[config.mk]
export PLATFORM = ihp-sg13g2
export DESIGN_NAME = pipe_hazard_ctrl
export DESIGN_NICKNAME = d
export VERILOG_FILES = /design/src/rtl/pipe_hazard_ctrl.sv
export SDC_FILE = /design/constraint.sdc
export NUM_CORES = 1
export LEC_CHECK = 0
export BUFFER_PORTS_ARGS = -buffer_cell sg13g2_buf_2
export CORE_MARGIN = 30
export CORE_UTILIZATION = 56
export DETAILED_ROUTE_END_ITERATION = 7
export PLACE_DENSITY = 0.87
export SYNTH_ARGS = -nofsm -noshare
export SYNTH_HDL_FRONTEND = slang
export SYNTH_SLANG_ARGS = --single-unit
[constraint.sdc]
create_clock -name clk -period 3.8 [get_ports clk]
set_clock_uncertainty 0.2 [all_clocks]
set_input_delay 0 -clock clk [delete_from_list [all_inputs] [get_ports clk]]
set_output_delay 0 -clock clk [all_outputs]
set_load 0.03 [all_outputs]
[src/rtl/pipe_hazard_ctrl.sv]
// Hazard and sequencing controller for the 5-stage integer pipeline: operand forwarding,
// load-use and branch handling, multi-cycle multiply occupancy of EX, stall/flush counters.
module pipe_hazard_ctrl #(
    parameter int unsigned MUL_LAT = 4,
    parameter int unsigned CNT_W   = 32
) (
    input  logic             clk,
    input  logic             rst,
    input  logic [4:0]       id_rs1,
    input  logic [4:0]       id_rs2,
    input  logic             id_use_rs1,
    input  logic             id_use_rs2,
    input  logic [4:0]       ex_rs1,
    input  logic [4:0]       ex_rs2,
    input  logic [4:0]       ex_rd,
    input  logic             ex_mem_read,
    input  logic             ex_branch_taken,
    input  logic             ex_mul_start,
    input  logic [4:0]       mem_rd,
    input  logic             mem_reg_write,
    input  logic [4:0]       wb_rd,
    input  logic             wb_reg_write,
    output logic [1:0]       fwd_a_sel,
    output logic [1:0]       fwd_b_sel,
    output logic             pc_write,
    output logic             ifid_write,
    output logic             ifid_flush,
    output logic             idex_write,
    output logic             idex_bubble,
    output logic             exmem_bubble,
    output logic             mul_done,
    output logic [CNT_W-1:0] stall_cnt,
    output logic [CNT_W-1:0] flush_cnt
);

    typedef enum logic {StIdle, StBusy} state_e;

    localparam bit         MulMulti = (MUL_LAT >= 2);
    // First EX cycle is spent in IDLE, so BUSY counts down the remaining MUL_LAT-1 cycles.
    localparam logic [3:0] MulInit  = 4'(MUL_LAT - 2);

    state_e     state_q, state_d;
    logic [3:0] mul_cnt_q, mul_cnt_d;
    logic       mstall;
    logic       lu;

    function automatic logic [1:0] fwd_sel(input logic [4:0] rs);
        if (mem_reg_write && (mem_rd != 5'd0) && (mem_rd == rs)) begin
            return 2'b01;
        end else if (wb_reg_write && (wb_rd != 5'd0) && (wb_rd == rs)) begin
            return 2'b10;
        end
        return 2'b00;
    endfunction

    always_comb begin
        fwd_a_sel = fwd_sel(ex_rs1);
        fwd_b_sel = fwd_sel(ex_rs2);
    end

    always_comb begin
        lu = ex_mem_read && (ex_rd != 5'd0) &&
             ((id_use_rs1 && (ex_rd == id_rs1)) || (id_use_rs2 && (ex_rd == id_rs2)));
    end

    always_ff @(posedge clk or posedge rst) begin
        if (rst) begin
            state_q   <= StIdle;
            mul_cnt_q <= 4'd0;
        end else begin
            state_q   <= state_d;
            mul_cnt_q <= mul_cnt_d;
        end
    end

    always_comb begin
        state_d   = state_q;
        mul_cnt_d = mul_cnt_q;
        unique case (state_q)
            StIdle: begin
                if (ex_mul_start && MulMulti) begin
                    state_d   = StBusy;
                    mul_cnt_d = MulInit;
                end
            end
            StBusy: begin
                if (mul_cnt_q != 4'd0) begin
                    mul_cnt_d = mul_cnt_q - 4'd1;
                end else begin
                    state_d = StIdle;
                end
            end
        endcase
    end

    always_comb begin
        mstall   = 1'b0;
        mul_done = 1'b0;
        unique case (state_q)
            StIdle: begin
                if (ex_mul_start) begin
                    if (MulMulti) mstall = 1'b1;
                    else          mul_done = 1'b1;
                end
            end
            StBusy: begin
                if (mul_cnt_q != 4'd0) mstall = 1'b1;
                else                   mul_done = 1'b1;
            end
        endcase
        // A multiply stall must release as soon as reset rises, even with ex_mul_start held.
        if (rst) mstall = 1'b0;
    end

    always_comb begin
        pc_write     = 1'b1;
        ifid_write   = 1'b1;
        ifid_flush   = 1'b0;
        idex_write   = 1'b1;
        idex_bubble  = 1'b0;
        exmem_bubble = 1'b0;
        if (mstall) begin
            pc_write     = 1'b0;
            ifid_write   = 1'b0;
            idex_write   = 1'b0;
            exmem_bubble = 1'b1;
        end else if (ex_branch_taken) begin
            ifid_flush  = 1'b1;
            idex_bubble = 1'b1;
        end else if (lu) begin
            pc_write    = 1'b0;
            ifid_write  = 1'b0;
            idex_bubble = 1'b1;
        end
    end

    always_ff @(posedge clk or posedge rst) begin
        if (rst) begin
            stall_cnt <= '0;
            flush_cnt <= '0;
        end else begin
            if (mstall || (lu && !ex_branch_taken)) stall_cnt <= stall_cnt + CNT_W'(1);
            if (ex_branch_taken && !mstall)         flush_cnt <= flush_cnt + CNT_W'(1);
        end
    end

endmodule

After elaboration in Yosys (flattened, before gate mapping)
Index checks and enable logic that the tools add are counted.
- logic and storage cells: 66
- output and inout port bits: 75
- flip-flop bits (word level): 69
- muxes and demuxes: 29
- equal/unequal tests: 8
- add/subtract/negate cells: 3
- bitwise gates (word level): 1
- reductions and logical operators: 21
- operators with widths (cell ; count):
    $add 32x1->32 const B ; 2
    $eq 5x5->1 ; 6
    $mux 1 ; 19
    $reduce_bool 5->1 ; 3
    $logic_and 1x1->1 ; 12
    $mux 2 ; 6
    $mux 4 ; 2
    $pmux 4 s2 ; 1
    $reduce_bool 4->1 ; 1
    $sub 4x1->4 const B ; 1
    $logic_not 1->1 ; 2
    $logic_or 1x1->1 ; 2
    $ne 2x1->1 const B ; 1
    $ne 2x2->1 const B ; 1
    $pmux 1 s2 ; 1
    $reduce_and 2->1 ; 1
    $not 1->1 ; 1

Logic depth before layout (Yosys ltp)
Gate-level depths: netlist (run 1).
- depth in word-level cells: 7
- mapped depth: 10
- gate-level depth less buffers: 8

Worst setup path after synthesis (run 1)
OpenSTA, ideal clock, no wires.
- path type: in2reg
- start point: input rst
- end point: register stall_cnt[29]
- path slack: 1672 ps
- arrival: 1802 ps
- stages: 7
- buffers on the path: 2
- required time: 3473 ps
- cell sequence: inv_1 > nand4_1 > o21ai_1 > buf_2 > buf_2 > nand4_1 > xnor2_1
- word-level cells in the longest chain between the ends: 2
- ends and longest elaborated chain (element ; RTL line ; text):
    start: declaration ; 8 ; input logic rst,
    $mux 1 ; 112 ; if (rst) mstall = 1'b0;
    $logic_or 1x1->1 ; 142 ; if (mstall || (lu && !ex_branch_taken)) stall_cnt <= stall_cnt + CNT_W'(1);
    end signal: assignment ; 142 ;
    end: declaration ; 32 ; output logic [CNT_W-1:0] stall_cnt,
No other way between the ends.
A chain may end at the register's enable or synchronous reset.

Worst setup path in the final report (run 1)
- start point: register stall_cnt[0]
- end point: register stall_cnt[27]
- word-level cells in the longest chain between the ends: 1
- ends and longest elaborated chain (element ; RTL line):
    $add 32x1->32 ; 142
No other way between the ends.

==> run_results.csv, run 1 <==
group,metric,value,unit
status,status,"complete, but fails checks",
status,violations,"max-fanout violations",
critical_path,reg2reg_from,"stall_cnt[0]$_DFFE_PP0P_",
critical_path,r2r_setup_slack,1.76,ns
clocking,cts.repair.resized,0,
final_layout,stdcell_area,8000,um2
clocking,clk_pin_slew_worst_paths,0.03,ns
critical_path,crit_type,"reg -> reg",
pwr,power.total,2.01,mW
drt,wl_per_cell,27.9,um
critical_path,cpMaxStageDelayCell,"o21ai_1",
die,dieArea,27800,um2
drt,metal3WireLength,5850,um
critical_path,cpMostUsedCell,"buf_1",
pwr,worst_ir_drop_vdd,2.13,mV
critical_path,cp.required,3.81,ns
die,start_util,56.7,%
clocking,cts_sinks,69,
global_routing,first_global_vias,2986,
sta,tightest_slew,0.412,ns
global_routing,grt_pass1_wl,20900,um
critical_path,arrival,2.05,ns
drt,drt_first_pass_iters,6,
drt,dr_wl_metal4,349,um
die,core_area,11300,um2
clocking,cts_tree,"built",
placement,io_buffers,118,
drt,routed_wl,13800,um
critical_path,end_kind,"register",
logic_synthesis,synth_area_leaders,"dfrbpq_1 (53%), xnor2_1 (13%), xor2_1 (7.9%)",
sta,fin_crit,2.04,ns
sta,fmax,0.491,GHz
logic_synthesis,synthTopCellsByCount,"dfrbpq_1 (69), xnor2_1 (58), xor2_1 (35)",
global_routing,gr-usage-all-layers,6.76,%
worst_hold_path,min_from,"id_use_rs1",
clocking,clockBufferDepth,2,
critical_path,path_cells,"and4_1 -> and3_1 -> nand3b_1 -> o21ai_1 -> buf_1 -> buf_1 -> nand4_1 -> xnor2_1",
clocking,clk_latency,0.34,ns
worst_hold_path,min_path_cells,5,
sta,slew_headroom,83.6,%
logic_synthesis,synth_largest_area_cell,"dfrbpq_1",
logic_synthesis,netlist.area_leader.share,52.9,%
drt,metal2_length,7550,um
logic_synthesis,netlist_instances,335,
worst_hold_path,hp-class,"in -> reg",
worst_hold_path,hold_end,"stall_cnt[0]$_DFFE_PP0P_",
die,taps,0,
sta,setup_viol_count_final,0,
drt,vias,2827,
critical_path,r2r_end,"stall_cnt[27]$_DFFE_PP0P_",
final_layout,syn_to_final_growth,25.1,%
sta,finalHoldViolCount,0,
sta,timing.final.crit_share,53.6,%
logic_synthesis,ys_ff_latch,69,
sta,rsz0062_at_grt,"false",
placement,gp_congestion,0.572,
drt,first_iter_violations,138,
global_routing,grt_antenna_before_repair,0,
global_routing,grt.overflow.total,0,
sta,holdWs,0.0726,ns
critical_path,cpPeakStageDelay,0.35,ns
logic_synthesis,yosysMostFrequentCell,"dfrbpq_1",
logic_synthesis,seq_area_frac_synth,52.9,%
logic_synthesis,syn-num-nets,379,
pwr,p_per_area,251,nW/um2
sta,tns,0,ns
drt,routed_via_density,5.75,
clocking,cts_buffers,17,
die,die_x,167,um
clocking,htreeDepth,4,
placement,hpwl,11400,um
drt,antenna_left,0,
flow_run,drv_cap,0,
clocking,cts_root_buf,"buf_4",
pwr,p_leak,257,nW
die,chipHeight,167,um
final_layout,antenna_cells,0,
sta,drv_fanout,1,
clocking,ctsHoldBuffers,4,
critical_path,start_kind,"register",
critical_path,r2r_cells,8,
clocking,cts_setup_buffers,0,
logic_synthesis,avgSynthCellArea,19.1,um2
die,num_rows,28,
logic_synthesis,ys_types,29,
critical_path,cp_max_fo,8,
placement,place_area,7480,um2
die,io_pins,119,
logic_synthesis,synth_area,6390,um2
logic_synthesis,ys.flop_type,"dfrbpq_1",
logic_synthesis,synth_warnings,1,
final_layout,layout.nets,527,
global_routing,grt_max_degree,17,
drt,drc,0,
sta,slew_viol_final,0,
final_layout,drive_above_1_share,29.1,%
## power by group
group / switching (mW) / internal (mW) / total, mW
clock: 0.205 / 0.326 / 0.531
combinational: 0.209 / 0.127 / 0.337
sequential: 0.0563 / 1.08 / 1.14
total: 0.471 / 1.54 / 2.01
## layer usage
metal / GRT usage, % / share of wire, % / up-vias
Metal1: - / - / 1497
Metal2: 17.4 / 55 / 1276
Metal3: 10.2 / 43 / 54
Metal4: 0.333 / 2.5 / 0
Metal5: 0 / 0 / -
## area by class of cell
class,count,area (um2)
inverter,20,111
multi-input combinational,236,2800
sequential,69,3380
clock inverter,11,59.9
clock buffer,17,392
timing repair buffer,139,1260
fill,524,3280
## cells in the final DEF, fill, tap and decap left out, types with 9 or more instances in the layout
| master | Yosys | final |
|---|---|---|
| buf_8 | 1 | 16 |
| o21ai_1 | 9 | 9 |
| nor2_1 | 13 | 13 |
| and2_1 | 11 | 11 |
| nand3_1 | 19 | 19 |
| xor2_1 | 35 | 35 |
| buf_1 | 4 | 17 |
| nand2_1 | 21 | 21 |
| dfrbpq_1 | 69 | 69 |
| nand4_1 | 19 | 19 |
| xnor2_1 | 58 | 58 |
| inv_1 | 19 | 30 |
| buf_2 | 4 | 118 |
## how the worst max path moves through the flow
stage / from / to / slack, ns
after global routing: stall_cnt[1]$_DFFE_PP0P_ / stall_cnt[27]$_DFFE_PP0P_ / 1.60
after CTS: stall_cnt[0]$_DFFE_PP0P_ / stall_cnt[27]$_DFFE_PP0P_ / 1.76
final: stall_cnt[0]$_DFFE_PP0P_ / stall_cnt[27]$_DFFE_PP0P_ / 1.76
after global placement: stall_cnt[1]$_DFFE_PP0P_ / stall_cnt[23]$_DFFE_PP0P_ / 1.90
after detailed placement: stall_cnt[0]$_DFFE_PP0P_ / stall_cnt[27]$_DFFE_PP0P_ / 1.80
after floorplan: rst / stall_cnt[29]$_DFFE_PP0P_ / 1.67
## critical path: cells and delay by family, from the launching register on
kind / cells / cell delay, ns
AOI/OAI and AO/OA: 1 / 0.35
and+or+nand+nor: 4 / 0.59
DFF: 1 / 0.24
buffers and inverters: 2 / 0.40
xor gates and xnor gates: 1 / 0.14
## cells by family (layout without fill, tap and decap cells)
kind of cell    Yosys count  count (layout)  share of synthesized area, %
simple gates            129             129                          20.5
xor+xnor                 93              93                          21.1
compound gates           14              14                          2.13
buf+inv                  30             187                          3.35
flops                    69              69                          52.9
## state kept, by name, indices dropped and copies added, names as in the netlist
| register | cells |
|---|---|
| state_q | 1 |
| stall_cnt | 32 |
| flush_cnt | 32 |
| mul_cnt_q | 4 |
## metrics by stage
stage	setup slack, ns	utilization (%)	instances
finish	1.76	70.9	492
global route	1.60	70.9	492
CTS	1.76	70.9	492
detailed placement	1.80	66.4	460
global placement	1.90	66.4	460
floorplan	1.67	-	335
Note: power is estimated with default switching activity, not from simulation.
==> run 2, diff against run 1 <==
ABC_AREA = 1   (was not set)
CORE_UTILIZATION = 47   (was 56)
PLACE_DENSITY = 0.78   (was 0.87)
clock period = 1.7 ns   (was 3.8 ns; I/O delays follow)
==> run 2 against run 1 <==
The flow still finishes with violations (max-fanout violations). Total power increased by 140%. Routed wire length increased by 5.0%. Flip-flop and latch count did not move. Via count increased by 7.7%. Hold slack got worse by 0.0029 ns. Critical endpoint unchanged. Largest cell class unchanged. Largest power group unchanged.
==> run_results.csv, run 2 <==
group,metric,value,unit
die,core_area,13100,um2
final_layout,layout.nets,612,
pwr,power.total,4.75,mW
global_routing,use_metal3,9.24,%
status,status,"complete, but fails checks",
die,start_util,48.0,%
sta,timing.final.crit_share,96.6,%
logic_synthesis,seq_area_frac_synth,53.9,%
die,io_pins,119,
drt,first_iter_violations,128,
drt,metal2_length,8480,um
logic_synthesis,netlist.area_leader.share,53.9,%
sta,drv_fanout,1,
global_routing,grt.overflow.total,0,
critical_path,cp_max_fo,4,
sta,tightest_slew,0.235,ns
critical_path,end_kind,"register",
critical_path,critPathBufInv,3,
drt,routed_via_density,5.24,
sta,setup_viol_count_final,0,
logic_synthesis,ys_ff_latch,69,
global_routing,gr-usage-all-layers,6.23,%
final_layout,drive_above_1_share,31.3,%
drt,vias,3046,
global_routing,grt_pass1_wl,21400,um
pwr,p_leak,343,nW
logic_synthesis,netlist_instances,376,
drt,metal3WireLength,5790,um
clocking,clockBufferDepth,2,
drt,drt_first_pass_iters,4,
drt,antenna_left,0,
placement,io_buffers,118,
clocking,cts_root_buf,"buf_4",
clocking,clk_latency,0.33,ns
logic_synthesis,synth_area_leaders,"dfrbpq_1 (54%), xnor2_1 (9.3%), xor2_1 (6.0%)",
die,taps,0,
worst_hold_path,hp-class,"in -> out",
placement,hpwl,11800,um
global_routing,grt_max_degree,17,
pwr,worst_ir_drop_vdd,16.7,mV
logic_synthesis,synth_area,6270,um2
global_routing,grt_antenna_before_repair,0,
sta,slew_viol_final,0,
drt,drc,0,
final_layout,final_common_cell,"buf_2",
logic_synthesis,synth_largest_area_cell,"dfrbpq_1",
final_layout,top_regs,"flush_cnt x32, stall_cnt x32, mul_cnt_q x4",
final_layout,syn_to_final_growth,34.6,%
clocking,cts_buffers,17,
logic_synthesis,ys.flop_type,"dfrbpq_1",
logic_synthesis,avgSynthCellArea,16.7,um2
final_layout,antenna_cells,0,
clocking,cts_sinks,69,
sta,fmax,0.609,GHz
clocking,htreeDepth,4,
logic_synthesis,synthTopCellsByCount,"dfrbpq_1 (69), inv_1 (49), nand2_1 (48)",
drt,wl_per_cell,24.9,um
sta,rsz0062_at_grt,"true",
global_routing,first_global_vias,3085,
status,violations,"max-fanout violations",
critical_path,arrival,1.65,ns
die,die_x,176,um
die,dieArea,30800,um2
sta,holdWs,0.0696,ns
flow_run,drv_cap,0,
clocking,clk_pin_slew_worst_paths,0.03,ns
logic_synthesis,synth_warnings,1,
global_routing,gr-usage-metal2,16.5,%
critical_path,start_kind,"register",
critical_path,path_cells,"nand2_2 -> nor2b_2 -> inv_2 -> nor4_2 -> nor2b_2 -> and2_1 -> nand2_2 -> buf_4 -> inv_4 -> nand2_2 -> nor2_2 -> nor2_1 -> nor2b_1",
pwr,p_per_area,562,nW/um2
critical_path,critPathTopFamily,"simple AND/OR/NAND/NOR gates",
clocking,cts_tree,"built",
logic_synthesis,ys_types,24,
critical_path,cp.required,1.71,ns
die,num_rows,30,
drt,routed_wl,14400,um
placement,gp_congestion,0.550,
critical_path,crit_type,"reg -> reg",
sta,fin_crit,1.64,ns
sta,finalHoldViolCount,0,
critical_path,cpMostUsedCell,"nand2_2",
critical_path,cpPeakStageDelay,0.21,ns
logic_synthesis,yosysMostFrequentCell,"dfrbpq_1",
global_routing,metal4_usage,0,%
sta,slew_headroom,90.6,%
die,chipHeight,176,um
logic_synthesis,syn-num-nets,420,
final_layout,layout_common_cells,"buf_2 (118), dfrbpq_1 (57), inv_1 (55), buf_1 (53), xnor2_1 (40)",
global_routing,busiest_layer,"Metal2",
drt,dr_wl_metal4,173,um
critical_path,cpMaxStageDelayCell,"dfrbpq_2",
## run 2: kinds of logic (layout without fill, tap and decap cells)
kind of cell,after synthesis,in the layout,synth area share [%]
AND/OR/NAND/NOR,165,165,22.7
flip-flops,69,69,53.9
XOR/XNOR,66,66,15.3
buffers and inverters,51,256,4.48
AO/OA/AOI/OAI,25,25,3.70
## run 2: through the flow
step / setup TNS (ns) / instances / setup WS [ns] / cell area (um2) / utilization, %
2_1_floorplan: -0.196 / 376 / -0.0546 / 6320 / -
3_3_place_gp: 0 / 520 / 0.0606 / 7580 / 58.0
3_5_place_dp: -0.0171 / 520 / -0.0171 / 7580 / 58.0
4_1_cts: 0 / 556 / 0.00890 / 8130 / 62.3
5_1_grt: -0.293 / 581 / -0.0765 / 8450 / 64.7
6_report: 0 / 581 / 0.0571 / 8450 / 64.7
## run 2: final timing paths
kind	start	endpoint	slack, ns	cells past startpoint
min	wb_reg_write	fwd_a_sel[1]	0.07	4
max	stall_cnt[0]$_DFFE_PP0P_	stall_cnt[27]$_DFFE_PP0P_	0.06	13
min in group asynchronous	rst	flush_cnt[3]$_DFFE_PP0P_	0.29	4
max reg2reg	stall_cnt[0]$_DFFE_PP0P_	stall_cnt[27]$_DFFE_PP0P_	0.06	13
max in group asynchronous	rst	flush_cnt[31]$_DFFE_PP0P_	0.25	7
min reg2reg	flush_cnt[31]$_DFFE_PP0P_	flush_cnt[31]$_DFFE_PP0P_	0.07	1
## run 2: layer usage
metal	up-vias	part of all wire [%]
Metal5	-	0
Metal4	0	1.2
Metal3	42	40
Metal2	1348	59
Metal1	1656	-
## run 2: repair_timing
| action | CTS | global route |
|---|---|---|
| setup buffers | 0 | 25 |
| hold buffers | 4 | 0 |
| setup endpoints to repair | 5 | 24 |
| resized for setup | 3 | 34 |
| pin swaps | 0 | 17 |
| endpoints found under the hold margin | 52 | 0 |
| cloned | 0 | 0 |
## run 2: area by class of cell
cell class / instances / area, um2
Clock buffer: 21 / 421
Multi-Input combinational cell: 256 / 2710
Inverter: 49 / 294
Timing Repair Buffer: 175 / 1560
Sequential cell: 69 / 3400
Clock inverter: 11 / 59.9
Fill cell: 666 / 4620
## run 2: report_power, final
part | switching, mW | internal [mW]
sequential | 0.112 | 2.47
clock | 0.457 | 0.753
combinational | 0.577 | 0.380
total | 1.15 | 3.60
## run 2: tightest hold or removal path: cells and delay by family
kind,cells,cell delay [ns]
simple gates,1,0.05
buf+inv,2,0.17
compound gates,1,0.05
==> run 3, diff against run 2 <==
ABC_AREA = not set   (was 1)
==> run 3 against run 2 <==
The flow still finishes with violations (max-fanout violations). Sequential power fell by 2%. Cell area fell by 2.1%. Register-to-register slack improved by 0.03 ns. Flip-flop and latch count did not move. Routed wire length fell by 3.0%. Via count fell by 5.2%. Clock-buffer cell count fell by 4. Critical endpoint is now flush_cnt[5]$_DFFE_PP0P_. Largest cell class unchanged.
==> run_results.csv, run 3 (synthesized netlist as in run 1, its figures left out) <==
group,metric,value,unit
clocking,htreeDepth,4,
global_routing,grt_max_degree,17,
final_layout,fill_cells,690,
die,chipHeight,177,um
global_routing,grt.overflow.total,0,
critical_path,r2r_setup_slack,0.09,ns
sta,timing.final.crit_share,94.8,%
drt,vias,2887,
die,core_area,13200,um2
final_layout,layout_common_cells,"buf_2 (120), dfrbpq_1 (66), xnor2_1 (58), xor2_1 (35), buf_1 (33)",
placement,place_worst_setup_slack,-0.0245,ns
die,dieArea,31200,um2
placement,hpwl,11400,um
pwr,power.total,4.54,mW
critical_path,arrival,1.62,ns
placement,place_inst,475,
final_layout,syn_to_final_growth,29.3,%
status,status,"complete, but fails checks",
drt,routed_wl,14000,um
worst_hold_path,min_path_cells,7,
drt,top_layer,"Metal4",
clocking,cts_tree,"built",
sta,finalHoldViolCount,0,
sta,fin_crit,1.61,ns
final_layout,layout.nets,550,
critical_path,end_kind,"register",
critical_path,r2r_end,"flush_cnt[5]$_DFFE_PP0P_",
sta,drv_fanout,1,
final_layout,top_regs,"flush_cnt x32, stall_cnt x32, mul_cnt_q x4",
flow_run,drv_cap,0,
drt,routed_via_density,5.61,
sta,setup_viol_count_final,0,
worst_hold_path,min_from,"id_use_rs1",
final_layout,regArea,3390,um2
final_layout,layout.cells.non_filler,515,
critical_path,cp_max_fo,8,
global_routing,grt_antenna_before_repair,0,
global_routing,gr-usage-all-layers,6.15,%
drt,metal2_length,7500,um
drt,drc,0,
pwr,worst_ir_drop_vdd,10.9,mV
sta,tightest_slew,0.242,ns
sta,rsz0062_at_grt,"true",
placement,place_area,7630,um2
clocking,cts_buffers,17,
sta,fmax,0.620,GHz
worst_hold_path,hp-class,"in -> reg",
drt,drt_first_pass_iters,4,
pwr,p_per_area,549,nW/um2
clocking,clockBufferDepth,2,
critical_path,cp.required,1.71,ns
global_routing,grt_pass1_wl,21400,um
final_layout,stdcell_area,8270,um2
drt,metal3WireLength,6350,um
clocking,clk_latency,0.33,ns
sta,holdWs,0.0858,ns
sta,tns,0,ns
sta,slew_viol_final,0,
final_layout,antenna_cells,0,
drt,first_iter_violations,163,
sta,slew_headroom,90.4,%
critical_path,start_kind,"register",
final_layout,multi_input_area,2820,um2
die,taps,0,
global_routing,first_global_vias,3003,
die,num_rows,30,
placement,gp_congestion,0.579,
critical_path,r2r_cells,9,
drt,dr_wl_metal4,159,um
worst_hold_path,hold_end,"stall_cnt[9]$_DFFE_PP0P_",
clocking,clk_pin_slew_worst_paths,0.03,ns
critical_path,crit_type,"reg -> reg",
drt,wl_per_cell,27.2,um
pwr,p_leak,357,nW
final_layout,drive_above_1_share,30.9,%
sta,fin_ws,0.0883,ns
placement,io_buffers,118,
drt,antenna_left,0,
critical_path,reg2reg_from,"state_q$_DFF_PP0_",
status,violations,"max-fanout violations",
clocking,cts_root_buf,"buf_4",
clocking,cts_sinks,69,
die,start_util,48.5,%
die,io_pins,119,
final_layout,final_common_cell,"buf_2",
die,die_x,177,um
final_layout,finish.utilization,62.8,%
[run 3: cell count changes in the layout (fill, tap and decap cells not counted), moves of 13 or more]
cell     delta
a21oi_1    -17
buf_1      -20
inv_1      -27
nand2_1    -18
nand3_1    -13
nor2b_1    -16
xnor2_1    +18
[run 3: worst max-delay path by stage]
stage	from	endpoint	slack, ns
CTS	flush_cnt[5]$_DFFE_PP0P_	flush_cnt[27]$_DFFE_PP0P_	0.003
floorplan	mul_cnt_q[0]$_DFFE_PP0P_	stall_cnt[3]$_DFFE_PP0P_	0.001
global placement	flush_cnt[5]$_DFFE_PP0P_	flush_cnt[25]$_DFFE_PP0P_	0.06
global route	flush_cnt[5]$_DFFE_PP0P_	flush_cnt[27]$_DFFE_PP0P_	-0.06
finish	state_q$_DFF_PP0_	flush_cnt[5]$_DFFE_PP0P_	0.09
detailed placement	flush_cnt[5]$_DFFE_PP0P_	flush_cnt[20]$_DFFE_PP0P_	-0.02
[run 3: timing repair]
item / CTS / global route
setup buffers: 0 / 8
pin swaps: 2 / 12
endpoints found under the setup margin: 7 / 41
endpoints found under the hold margin: 54 / 0
resized for setup: 1 / 11
cloned: 0 / 0
hold buffers: 4 / 0
[run 3: where the power goes]
| group | switching (mW) | internal, mW |
|---|---|---|
| registers | 0.0993 | 2.43 |
| logic | 0.502 | 0.325 |
| clock network | 0.452 | 0.727 |
[run 3: worst max-delay path: stages, from the launching register on]
cell and delay (ns):
dfrbpq_1 0.24, nand2b_1 0.10, or3_1 0.21, inv_4 0.04, nor3_2 0.04, buf_1 0.13
nor3_2 0.12, buf_8 0.12, nand4_1 0.16, xnor2_1 0.13
[run 3: final cells by class]
type	count	share of cell area [%]
Sequential cell	69	40.9
Timing Repair Buffer	162	18.1
Clock inverter	11	0.724
Inverter	20	1.43
Clock buffer	17	4.74
Multi-Input combinational cell	236	34.1
[run 3: metal layers]
layer	GRT usage (%)	vias up
Metal2	15.3	1313
Metal3	9.84	34
Metal4	0	0
Metal1	-	1540
Metal5	0	-
